**src/rtl/mem_stage_pkg.sv**
```systemverilog
// Shared definitions for the MEM stage: memory op encodings, FSM states, op helpers.
// Latency: n/a (types and pure functions only).
// Backpressure: n/a.
package mem_stage_pkg;

  localparam logic [3:0] MEM_NONE = 4'd0;
  localparam logic [3:0] MEM_LB   = 4'd1;
  localparam logic [3:0] MEM_LBU  = 4'd2;
  localparam logic [3:0] MEM_LH   = 4'd3;
  localparam logic [3:0] MEM_LHU  = 4'd4;
  localparam logic [3:0] MEM_LW   = 4'd5;
  localparam logic [3:0] MEM_SB   = 4'd6;
  localparam logic [3:0] MEM_SH   = 4'd7;
  localparam logic [3:0] MEM_SW   = 4'd8;

  typedef enum logic [1:0] {
    ST_IDLE = 2'd0,
    ST_BUSY = 2'd1,
    ST_DONE = 2'd2
  } state_t;

  function automatic logic op_is_load(input logic [3:0] op);
    return (op == MEM_LB) || (op == MEM_LBU) || (op == MEM_LH) ||
           (op == MEM_LHU) || (op == MEM_LW);
  endfunction

  function automatic logic op_is_store(input logic [3:0] op);
    return (op == MEM_SB) || (op == MEM_SH) || (op == MEM_SW);
  endfunction

  function automatic logic op_is_mem(input logic [3:0] op);
    return op_is_load(op) || op_is_store(op);
  endfunction

  // Halfword ops need an even address, word ops a 4-byte aligned one.
  function automatic logic op_misaligned(input logic [3:0] op, input logic [1:0] lo);
    logic bad;
    bad = 1'b0;
    case (op)
      MEM_LH, MEM_LHU, MEM_SH: bad = lo[0];
      MEM_LW, MEM_SW:          bad = |lo;
      default:                 bad = 1'b0;
    endcase
    return bad;
  endfunction

endpackage

```
**src/rtl/mem_stage_load_formatter.sv**
```systemverilog
// Load formatter: picks the addressed byte/half lane of a read word and extends it.
// Latency: purely combinational.
// Backpressure: none.
module load_formatter
  import mem_stage_pkg::*;
(
  input  logic [31:0] rdata,
  input  logic [1:0]  addr_lo,
  input  logic [3:0]  op,
  output logic [31:0] data
);

  logic [7:0]  byte_sel;
  logic [15:0] half_sel;

  // Little-endian lane selection, then sign/zero extension by op.
  always_comb begin
    byte_sel = 8'h00;
    half_sel = addr_lo[1] ? rdata[31:16] : rdata[15:0];
    case (addr_lo)
      2'd0:    byte_sel = rdata[7:0];
      2'd1:    byte_sel = rdata[15:8];
      2'd2:    byte_sel = rdata[23:16];
      default: byte_sel = rdata[31:24];
    endcase
    case (op)
      MEM_LB:  data = {{24{byte_sel[7]}}, byte_sel};
      MEM_LBU: data = {24'h000000, byte_sel};
      MEM_LH:  data = {{16{half_sel[15]}}, half_sel};
      MEM_LHU: data = {16'h0000, half_sel};
      MEM_LW:  data = rdata;
      default: data = 32'h0000_0000;
    endcase
  end

endmodule

```
**src/rtl/mem_stage.sv**
```systemverilog
// MEM stage: runs loads/stores over a req/ack data-memory port, passes other ops through.
// Latency: 0 cycles for non-memory ops; memory ops take 2 + (ack wait) stall cycles.
// Backpressure: mem_stall holds upstream from issue until the DONE cycle; writeback is masked while stalled.
module mem_stage
  import mem_stage_pkg::*;
(
  input  logic        clk,
  input  logic        rst,
  input  logic        ex_valid,
  input  logic [3:0]  ex_mem_op,
  input  logic [31:0] ex_alu_result,
  input  logic [31:0] ex_alu_result_low,
  input  logic [31:0] ex_store_data,
  input  logic        ex_reg_wr,
  input  logic [4:0]  ex_waddr,
  input  logic        ex_to_pc,
  output logic        mem_stall,
  output logic        mem_addr_err,
  output logic [31:0] mem_mem_data,
  output logic [31:0] mem_alu_result,
  output logic [31:0] mem_alu_result_low,
  output logic        mem_reg_wr,
  output logic [4:0]  mem_waddr,
  output logic        mem_to_pc,
  output logic        dmem_req,
  output logic        dmem_we,
  output logic [31:0] dmem_addr,
  output logic [3:0]  dmem_be,
  output logic [31:0] dmem_wdata,
  input  logic        dmem_ack,
  input  logic [31:0] dmem_rdata
);

  state_t      state_q, state_nxt;
  logic        mem_op_vld;
  logic        misaligned;
  logic        start;
  logic [3:0]  be_nxt;
  logic [31:0] wdata_nxt;
  logic [3:0]  op_q;
  logic [1:0]  off_q;
  logic [31:0] load_buf_q;
  logic [31:0] fmt_data;

  // An invalid slot is a bubble regardless of its op field.
  always_comb begin
    mem_op_vld = ex_valid && op_is_mem(ex_mem_op);
    misaligned = mem_op_vld && op_misaligned(ex_mem_op, ex_alu_result[1:0]);
    start      = (state_q == ST_IDLE) && mem_op_vld && !misaligned;
  end

  // Store lane logic: byte enables and lane-replicated write data.
  always_comb begin
    be_nxt    = 4'b1111;
    wdata_nxt = 32'h0000_0000;
    case (ex_mem_op)
      MEM_SB: begin
        be_nxt    = 4'b0001 << ex_alu_result[1:0];
        wdata_nxt = {4{ex_store_data[7:0]}};
      end
      MEM_SH: begin
        be_nxt    = ex_alu_result[1] ? 4'b1100 : 4'b0011;
        wdata_nxt = {2{ex_store_data[15:0]}};
      end
      MEM_SW: begin
        be_nxt    = 4'b1111;
        wdata_nxt = ex_store_data;
      end
      default: begin
        be_nxt    = 4'b1111;
        wdata_nxt = 32'h0000_0000;
      end
    endcase
  end

  // State register.
  always_ff @(posedge clk) begin
    if (rst) state_q <= ST_IDLE;
    else     state_q <= state_nxt;
  end

  // Next-state: one IDLE issue cycle, BUSY until ack, one DONE cycle for the result.
  always_comb begin
    state_nxt = state_q;
    case (state_q)
      ST_IDLE: if (start) state_nxt = ST_BUSY;
      ST_BUSY: if (dmem_ack) state_nxt = ST_DONE;
      ST_DONE: state_nxt = ST_IDLE;
      default: state_nxt = ST_IDLE;
    endcase
  end

  // Outputs: stall while issuing/waiting, mask writeback so MEM/WB only sees bubbles.
  always_comb begin
    mem_stall    = 1'b0;
    mem_addr_err = 1'b0;
    mem_mem_data = 32'h0000_0000;
    case (state_q)
      ST_IDLE: begin
        mem_stall    = start;
        mem_addr_err = misaligned;
      end
      ST_BUSY: mem_stall = 1'b1;
      ST_DONE: mem_mem_data = load_buf_q;
      default: ;
    endcase
    mem_reg_wr         = ex_reg_wr && !mem_stall && !mem_addr_err;
    mem_to_pc          = ex_to_pc && !mem_stall;
    mem_alu_result     = ex_alu_result;
    mem_alu_result_low = ex_alu_result_low;
    mem_waddr          = ex_waddr;
  end

  // Handshake registers and load buffer: latch the request at issue, capture data at ack.
  always_ff @(posedge clk) begin
    if (rst) begin
      dmem_req   <= 1'b0;
      dmem_we    <= 1'b0;
      dmem_addr  <= 32'h0000_0000;
      dmem_be    <= 4'b0000;
      dmem_wdata <= 32'h0000_0000;
      op_q       <= MEM_NONE;
      off_q      <= 2'b00;
      load_buf_q <= 32'h0000_0000;
    end else if (start) begin
      dmem_req   <= 1'b1;
      dmem_we    <= op_is_store(ex_mem_op);
      dmem_addr  <= {ex_alu_result[31:2], 2'b00};
      dmem_be    <= be_nxt;
      dmem_wdata <= wdata_nxt;
      op_q       <= ex_mem_op;
      off_q      <= ex_alu_result[1:0];
    end else if ((state_q == ST_BUSY) && dmem_ack) begin
      dmem_req   <= 1'b0;
      load_buf_q <= op_is_load(op_q) ? fmt_data : 32'h0000_0000;
    end
  end

  load_formatter u_load_formatter (
    .rdata   (dmem_rdata),
    .addr_lo (off_q),
    .op      (op_q),
    .data    (fmt_data)
  );

endmodule

```
**config.mk**
```make
export PLATFORM = ihp-sg13g2
export DESIGN_NAME = mem_stage
export DESIGN_NICKNAME = d
export VERILOG_FILES = /design/src/rtl/mem_stage_pkg.sv /design/src/rtl/mem_stage_load_formatter.sv /design/src/rtl/mem_stage.sv
export SDC_FILE = /design/constraint.sdc
export NUM_CORES = 1
export LEC_CHECK = 0
export BUFFER_PORTS_ARGS = -buffer_cell sg13g2_buf_2
export CORE_ASPECT_RATIO = 1.5
export CORE_MARGIN = 24
export CORE_UTILIZATION = 54
export DETAILED_ROUTE_END_ITERATION = 8
export GPL_TIMING_DRIVEN = 0
export PLACE_DENSITY = 0.88
export SYNTH_ARGS = -nofsm -noshare
export SYNTH_HDL_FRONTEND = slang
export SYNTH_SLANG_ARGS = --single-unit
```
**constraint.sdc**
```tcl
create_clock -name clk -period 2.38 [get_ports clk]
set_input_delay 0.119 -clock clk [delete_from_list [all_inputs] [get_ports clk]]
set_output_delay 0.119 -clock clk [all_outputs]
set_load 0.03 [all_outputs]
```
### Word-level counts from Yosys, hierarchy flattened

Cells that the tools add are included.

| operators by class | value |
|---|---|
| add/subtract/negate cells | 0 |
| $mul | 0 |
| divide/modulo/power cells | 0 |
| magnitude comparators | 0 |
| equality and inequality tests | 19 |
| shift-type cells | 1 |
| muxes and demuxes | 16 |
| bitwise gates (word level) | 1 |
| reduce and logical (&&, ||, !) cells | 30 |

Operators with widths:

| cell | count |
|---|---|
| $pmux W32 S5 | 1 |
| $pmux W32 S3 | 1 |
| $mux W32 | 2 |
| $eq A4 B3 Y1 const B | 6 |
| $pmux W8 S3 | 1 |
| $eq A4 B2 Y1 const B | 4 |
| $mux W16 | 1 |
| $logic_or A1 B1 Y1 | 11 |
| $eq A4 B1 Y1 const B | 2 |
| $logic_and A1 B1 Y1 | 8 |
| $pmux W4 S2 | 1 |
| $eq A2 B1 Y1 const B | 2 |
| $eq A2 B2 Y1 const B | 2 |
| $eq A4 B4 Y1 const B | 1 |
| $logic_not A2 Y1 | 2 |
| $mux W2 | 2 |
| $mux W4 | 1 |
| $ne A2 B2 Y1 const B | 2 |
| $pmux W1 S2 | 2 |
| $pmux W2 S2 | 1 |
| $reduce_and A2 Y1 | 2 |
| $reduce_or A2 Y1 | 2 |
| $shl A1 B2 Y4 const A | 1 |
| $logic_not A1 Y1 | 3 |
| other kinds (4) | 6 |

| word-level totals | value |
|---|---|
| register bits | 108 |
| bits in latches | 0 |
| memory bits (writable) | 0 |
| bits in read-only memories | 0 |
| bits of input ports | 143 |
| output and inout bits | 175 |
| logic and storage cells | 76 |
| memories | 0 |

### Longest topological paths before layout

Gate-level depths: netlist of run 1.

| logic depth | value |
|---|---|
| word-level depth | 14 |
| gate-level depth with buffers | 10 |

### By module

From an unflattened synthesis of run 1, not the netlist that was laid out.

| unflattened totals | value |
|---|---|
| cell total of the unflattened synthesis | 810 |
| area, all modules | 12212.4 µm² |

Modules (own cells, without submodules):

| module | instances | cells an instance | area each (µm²) |
|---|---|---|---|
| mem_stage | 1 | 703 | 11044.6 |
| load_formatter | 1 | 107 | 1167.9 |

### Worst setup path after synthesis of run 1

Ideal clock, no wire load.

| timing | value |
|---|---|
| kind | input -> output |
| start point | in ex_mem_op[1] |
| end point | out mem_addr_err |
| data arrival time | 1055 ps |
| path slack | 1206 ps |
| stages on the path | 9 |
| buffers on the path | 5 |
| path through | buf_8 > nor3_2 > buf_8 > xnor2_1 > nand3_1 > buf_1 > buf_8 > buf_4 > nor2_1 |

| between the ends | value |
|---|---|
| word-level cells in the longest chain between the ends | 9 |
| elaborated cells between the ends (all ways) | 21 |

RTL lines:

| item | line | text |
|---|---|---|
| start, declared | mem_stage.sv:10 | `input logic [3:0] ex_mem_op,` |
| $eq A4 B1 Y1 / $eq A4 B2 Y1 (equally long branches) | mem_stage_pkg.sv:23 | `return (op == MEM_LB) \|\| (op == MEM_LBU) \|\| (op == MEM_LH) \|\|` |
| $logic_or A1 B1 Y1 (3 in a row) | mem_stage_pkg.sv:23 |  |
| $logic_or A1 B1 Y1 | mem_stage_pkg.sv:24 | `(op == MEM_LHU) \|\| (op == MEM_LW);` |
| $logic_or A1 B1 Y1 | mem_stage_pkg.sv:32 | `return op_is_load(op) \|\| op_is_store(op);` |
| $logic_and A1 B1 Y1 | mem_stage.sv:47 | `mem_op_vld = ex_valid && op_is_mem(ex_mem_op);` |
| $logic_and A1 B1 Y1 * | mem_stage.sv:48 | `misaligned = mem_op_vld && op_misaligned(ex_mem_op, ex_alu_result[1:0]);` |
| $mux W1 * | mem_stage.sv:98 | `case (state_q)` |
| end, declared | mem_stage.sv:18 | `output logic mem_addr_err,` |

Mark *: on every way between the ends. The rest lies on a longest branch, timed or not.

### Final worst setup path of run 1

| timing | value |
|---|---|
| start point | in ex_mem_op[0] |
| end point | out mem_to_pc |

| between the ends | value |
|---|---|
| word-level cells in the longest chain between the ends | 13 |
| elaborated cells between the ends (all ways) | 26 |

RTL lines:

| item | line | text |
|---|---|---|
| $eq A4 B1 Y1 / $eq A4 B2 Y1 (equally long branches) | mem_stage_pkg.sv:23 |  |
| $logic_or A1 B1 Y1 (3 in a row) | mem_stage_pkg.sv:23 |  |
| $logic_or A1 B1 Y1 | mem_stage_pkg.sv:24 |  |
| $logic_or A1 B1 Y1 | mem_stage_pkg.sv:32 |  |
| $logic_and A1 B1 Y1 | mem_stage.sv:47 |  |
| $logic_and A1 B1 Y1 | mem_stage.sv:48 |  |
| $logic_not A1 Y1 | mem_stage.sv:49 | `start = (state_q == ST_IDLE) && mem_op_vld && !misaligned;` |
| $logic_and A1 B1 Y1 * | mem_stage.sv:49 |  |
| $pmux W1 S2 * | mem_stage.sv:98 |  |
| $logic_not A1 Y1 * | mem_stage.sv:108 | `mem_to_pc = ex_to_pc && !mem_stall;` |
| $logic_and A1 B1 Y1 * | mem_stage.sv:108 |  |
| end, declared | mem_stage.sv:24 | `output logic mem_to_pc,` |

Marks and branches as above.

==> qor.yml, run 1 <==
powerDensity_nw_per_um2: 294
vias_per_cell: 6.00
final_nets: 1436
grt_start_max_net_pins: 17
synth.mux.area_fraction_pct: 2.13
synth_comb_area_leader: "simple AND/OR/NAND/NOR gates"
fmax_ghz: 0.486
end_kind: "primary output"
cts_sinks: 108
finalHoldViolCount: 0
critPathLaunchType: "primary input"
crit_chain: "buf_2 -> nor3_2 -> buf_8 -> buf_1 -> xnor2_1 -> and3_1 -> buf_8 -> buf_16 -> buf_1 -> nand2_2 -> and3_1 -> buf_2"
setup_tns_ns: 0
place_ws_ns: 0.243
synth_cell_types: 35
critPathKind: "primary input to primary output"
dp_hpwl_um: 33300
die_y_um: 231
grt_usage_pct: 13.3
cp.buffers_inverters: 7
crit_family: "buffers and inverters"
wl_per_cell_um: 30.9
synth_compound_area_share_pct: 17.7
synthXorXnorAreaFrac_pct: 0.359
rsz0062_at_grt: "false"
yosys.area.top_type_share_pct: 43.7
setup_slack_ns: 0.324
row_count: 47
dieArea_um2: 39400
drt-total-wl_um: 40100
drtIter0Drc: 699
root_buffer: "buf_8"
ios: 318
violations: "fanout limit"
antenna_cells: 0
maxSlewHeadroom_pct: 82.7
antenna_found_initial: 0
area_growth_pct: 40.2
yosysMostFrequentCell: "buf_1"
numPortBuffers: 276
core-area_um2: 21700
period_share_pct: 86.4
fanout_violations: 1
critPathMaxStageDelay_ns: 0.35
synth_area_per_cell_um2: 15.1
synth-simple-area-share_pct: 21.4
tap_cells: 0
r2r_cells: 9
clk_pin_slew_ns: 0.03
clockBufferDepth: 2
htreeDepth: 4
post-route-min-period_ns: 2.06
finalSetupViolCount: 0
grt_pass1_vias: 7491
cts_setup_buffers: 0
crit_required_ns: 2.26
ant_nets: 0
maxCapViolCount: 0
fin_worst_skew_ns: 0.00302
ys_ff_latch: 108
start_util_pct: 55.9
crit_arrival_ns: 1.94
hp-class: "primary input to flip-flop"
netlist_area_um2: 12100
tightestPinTransition_ns: 0.435
drc: 0
cp_slowest_cell: "buf_1"
p_leak_nw: 413
grt_pass1_wl_um: 57700
worst-path-max-fanout: 8
yosys-top-cells-area: "dfrbpq_1 (44%), buf_1 (6.8%), a21oi_1 (5.9%)"
dieWidth_um: 170
vias: 7767
yosys.area.top_type: "dfrbpq_1"
holdPathStages: 3
path_depth: 12
layout-drive-gt1-share_pct: 27.0
finalMaxSlewViolations: 0
ys_seq_area_share_pct: 43.7
peakVddDrop_mv: 4.82
clk_latency_ns: 0.30
gr-total-overflow: 0
tritoncts: "done"
drtPass1Iterations: 5
num-fill-cells: 963
cts_buffers: 17
synth_warnings: 1
gp_congestion: 0.639
status: "finished with violations"
synthFlopType: "dfrbpq_1"
synthCells: 802
synth_common_cells: "buf_1 (114), dfrbpq_1 (108), a21oi_1 (79), o21ai_1 (66), nand3_1 (65)"
-- registers in the layout, summed over array words and instances (netlist names), 2 cells and up --
name and flops:
dmem_be 4, load_buf_q 32, dmem_wdata 32, dmem_addr 30
op_q 4, off_q 2, state_q 2
-- worst paths after layout --
check                              startpoint                     endpoint  slack, ns
setup reg to reg      state_q[0]$_SDFFE_PP0P_   dmem_wdata[5]$_SDFFE_PP0P_       0.67
hold reg to reg   dmem_wdata[27]$_SDFFE_PP0P_  dmem_wdata[27]$_SDFFE_PP0P_       0.29
setup / recovery                 ex_mem_op[0]                    mem_to_pc       0.32
hold / removal              ex_alu_result[13]   dmem_addr[13]$_SDFFE_PP0P_       0.01
-- through the flow --
stage	total power [W]	instance area, um2	util, %	hold slack [ns]	std cells
5_1_grt	0.00513	17000	78.4	0.00470	1295
6_report	0.00499	17000	78.4	0.0127	1295
4_1_cts	0.00499	17000	78.4	0.000332	1294
3_5_place_dp	0.00344	15900	73.4	0.285	1255
2_1_floorplan	0.00312	12900	-	0.220	910
3_3_place_gp	0.00338	15400	71.1	0.281	1186
-- repair_timing --
item	4_1_cts	5_1_grt
resized for setup	0	0
hold endpoints to repair	18	1
hold buffers	18	1
-- area by class of cell --
cell class                      instances  area, um2  share of cell area, %
Buffer                                157       1570                   9.23
Multi-Input combinational cell        496       5030                   29.6
Clock buffer                           17        749                   4.41
Inverter                               39        212                   1.25
Sequential cell                       108       5290                   31.1
Timing Repair Buffer                  364       3310                   19.5
Tie cell                              110        798                   4.70
Clock inverter                          4       21.8                  0.128
-- power by group --
part	switching (W)	internal, W
Clock	0.000523	0.00101
Sequential	0.0000319	0.00259
Combinational	0.000501	0.000335
-- kinds of logic (layout without fill, tap and decap cells) --
| logic type | Yosys count | in the layout |
|---|---|---|
| AND/OR/NAND/NOR | 274 | 274 |
| AO/OA/AOI/OAI | 207 | 207 |
| buffers and inverters | 196 | 581 |
| flip-flops | 108 | 108 |
| multiplexers | 12 | 12 |
| XOR/XNOR | 3 | 3 |
| other | 2 | 110 |
-- routing by layer --
layer	global-route usage, %	wire, um
Metal4	1.67	3780
Metal3	19.1	16900
Metal5	0	62
Metal2	34.0	19300
-- cell usage in the layout, fill, tap and decap left out, types with 20 or more instances in the layout --
cell type / instances
nor2b_1: 25
nand3_1: 65
dfrbpq_1: 108
buf_1: 183
a21oi_1: 79
buf_16: 20
o21ai_1: 66
and2_1: 46
buf_2: 294
nand2_1: 46
nor3_1: 33
a221oi_1: 40
inv_1: 43
tiehi: 108
-- worst min-delay path, stage by stage --
cell and delay, ns:
buf_2 0.06, nand3_1 0.04, a21oi_1 0.05
Power figures use the tool's default switching activity.
==> inputs of run 2 (changes only) <==
--- a/config.mk
+++ b/config.mk
@@ -8,10 +8,10 @@
 export BUFFER_PORTS_ARGS = -buffer_cell sg13g2_buf_2
 export CORE_ASPECT_RATIO = 1.5
 export CORE_MARGIN = 24
-export CORE_UTILIZATION = 54
+export CORE_UTILIZATION = 50
 export DETAILED_ROUTE_END_ITERATION = 8
 export GPL_TIMING_DRIVEN = 0
-export PLACE_DENSITY = 0.88
+export PLACE_DENSITY = 0.82
 export SYNTH_ARGS = -nofsm -noshare
 export SYNTH_HDL_FRONTEND = slang
 export SYNTH_SLANG_ARGS = --single-unit
==> constraint.sdc (replaced) <==
create_clock -name clk -period 1.95 [get_ports clk]
set_input_delay 0.0975 -clock clk [delete_from_list [all_inputs] [get_ports clk]]
set_output_delay 0.0975 -clock clk [all_outputs]
set_load 0.02 [all_outputs]
==> run 2 against run 1 <==
  * The run still ends with fanout limit unresolved
  * Wire length up 1.5%
  * Total power up 22%
  * Clock skew increased by 0.0021 ns
  * Die area grew 6.0%
  * Final area is 3.8% higher
==> qor.yml, run 2 (same netlist as run 1, synthesis figures left out) <==
drc: 0
p_sw_share_pct: 20.5
grt_pass1_wl_um: 59300
wl_per_cell_um: 30.5
final_nets: 1475
drtIter0Drc: 718
powerDensity_nw_per_um2: 345
cts_sinks: 108
critPathKind: "primary input to primary output"
reg.largest.list: "dmem_wdata (32), load_buf_q (32), dmem_addr (30)"
row_count: 49
root_buffer: "buf_8"
worst-path-max-fanout: 8
dieArea_um2: 41800
finalMaxSlewViolations: 0
htreeDepth: 4
die_y_um: 239
numPortBuffers: 276
grt_start_max_net_pins: 17
fin_worst_skew_ns: 0.00510
grt_pass1_vias: 7657
fanout_violations: 1
finalSetupViolCount: 0
critPathLaunchType: "primary input"
drtPass1Iterations: 4
maxCapViolCount: 0
peakVddDrop_mv: 10.1
cts_setup_buffers: 0
start_util_pct: 51.6
crit_required_ns: 1.85
clockBufferDepth: 2
total_power_w: 0.00608
switchingPower_w: 0.00125
gr-total-overflow: 0
ant_nets: 0
ios: 318
clk_latency_ns: 0.30
clk_pin_slew_ns: 0.03
antenna_found_initial: 0
core-area_um2: 23500
violations: "fanout limit"
tightestPinTransition_ns: 0.372
period_share_pct: 92.7
num-fill-cells: 1047
maxSlewHeadroom_pct: 85.1
crit_arrival_ns: 1.71
finalHoldViolCount: 0
vias_per_cell: 5.89
tritoncts: "done"
gp_congestion: 0.634
final_common_cell: "buf_2"
layout-drive-gt1-share_pct: 26.4
dp_hpwl_um: 32200
grt_usage_pct: 12.7
cts_buffers: 17
fmax_ghz: 0.553
dieWidth_um: 175
layout_common_cells: "buf_2 (295), buf_1 (181), dfrbpq_1 (108), tiehi (108), a21oi_1 (79)"
setup_tns_ns: 0
p_comb_share_pct: 16.6
antenna_cells: 0
post-route-min-period_ns: 1.81
rsz0062_at_grt: "false"
vias: 7851
end_kind: "primary output"
intPower_w: 0.00484
status: "finished with violations"
area_growth_pct: 45.5
clockPowerShare_pct: 30.9
seq_power_share_pct: 52.5
tap_cells: 0
hp-class: "primary input to flip-flop"
p_leak_nw: 500
hold_ws_ns: 0.0160
drt-total-wl_um: 40700
-- run 2: cell count changes in the layout (fill, tap and decap cells not counted), sizes merged --
cell,change
dlygate4sd3,+39
-- run 2: final timing paths --
kind / start / end / slack (ns) / cells past startpoint
setup / recovery: ex_mem_op[0] / mem_addr_err / 0.14 / 13
hold / removal: dmem_rdata[31] / load_buf_q[31]$_SDFFE_PP0P_ / 0.02 / 3
setup reg to reg: off_q[1]$_SDFFE_PP0P_ / load_buf_q[30]$_SDFFE_PP0P_ / 0.33 / 10
hold reg to reg: dmem_wdata[26]$_SDFFE_PP0P_ / dmem_wdata[26]$_SDFFE_PP0P_ / 0.29 / 2
-- run 2: power groups by stage --
stage,Sequential [W],Clock [W],Combinational [W]
2_1_floorplan,0.00326,0,0.000486
3_3_place_gp,0.00322,0,0.000857
3_5_place_dp,0.00322,0,0.000913
4_1_cts,0.00319,0.00190,0.000988
5_1_grt,0.00320,0.00198,0.00108
6_report,0.00319,0.00188,0.00101
-- run 2: layer usage --
layer	global-route usage, %	part of all wire, %	routed length, um	up-vias
Metal2	33.1	51	20800	3662
Metal1	-	-	-	3797
Metal5	0	0.059	24	-
Metal4	1.01	7.0	2840	2
Metal3	18.2	42	17100	390
-- run 2: worst max-delay path, cell delays in order --
cell and delay (ns):
buf_2 0.08, and2_1 0.08, buf_4 0.08, buf_1 0.16
o21ai_1 0.16, and3_1 0.16, buf_2 0.09, buf_8 0.08
buf_1 0.21, buf_2 0.15, buf_1 0.17, nor2_1 0.08
buf_2 0.11
-- run 2: final cells by class --
| cell class | count | area [um2] | area share [%] |
|---|---|---|---|
| Timing Repair Buffer | 403 | 3960 | 22.5 |
| Tie cell | 110 | 798 | 4.53 |
| Inverter | 39 | 212 | 1.20 |
| Clock buffer | 17 | 749 | 4.25 |
| Clock inverter | 4 | 21.8 | 0.123 |
| Multi-Input combinational cell | 496 | 5030 | 28.5 |
| Buffer | 157 | 1570 | 8.89 |
| Sequential cell | 108 | 5290 | 30.0 |
-- run 2: stage by stage --
step           utilization, %  worst slack, ns  std cells  area [um2]
3_5_place_dp             67.8           -0.290       1255       15900
6_report                 75.1            0.143       1334       17600
4_1_cts                  75.1           0.0501       1334       17600
3_3_place_gp             65.6            0.592       1186       15400
2_1_floorplan               -            0.792        910       12900
5_1_grt                  75.1           0.0312       1334       17600
-- run 2: repair_timing --
action,CTS,global route
pin swaps,0,1
hold buffers,58,0
endpoints found under the setup margin,4,2
gates resized for setup,1,2
endpoints found under the hold margin,58,0
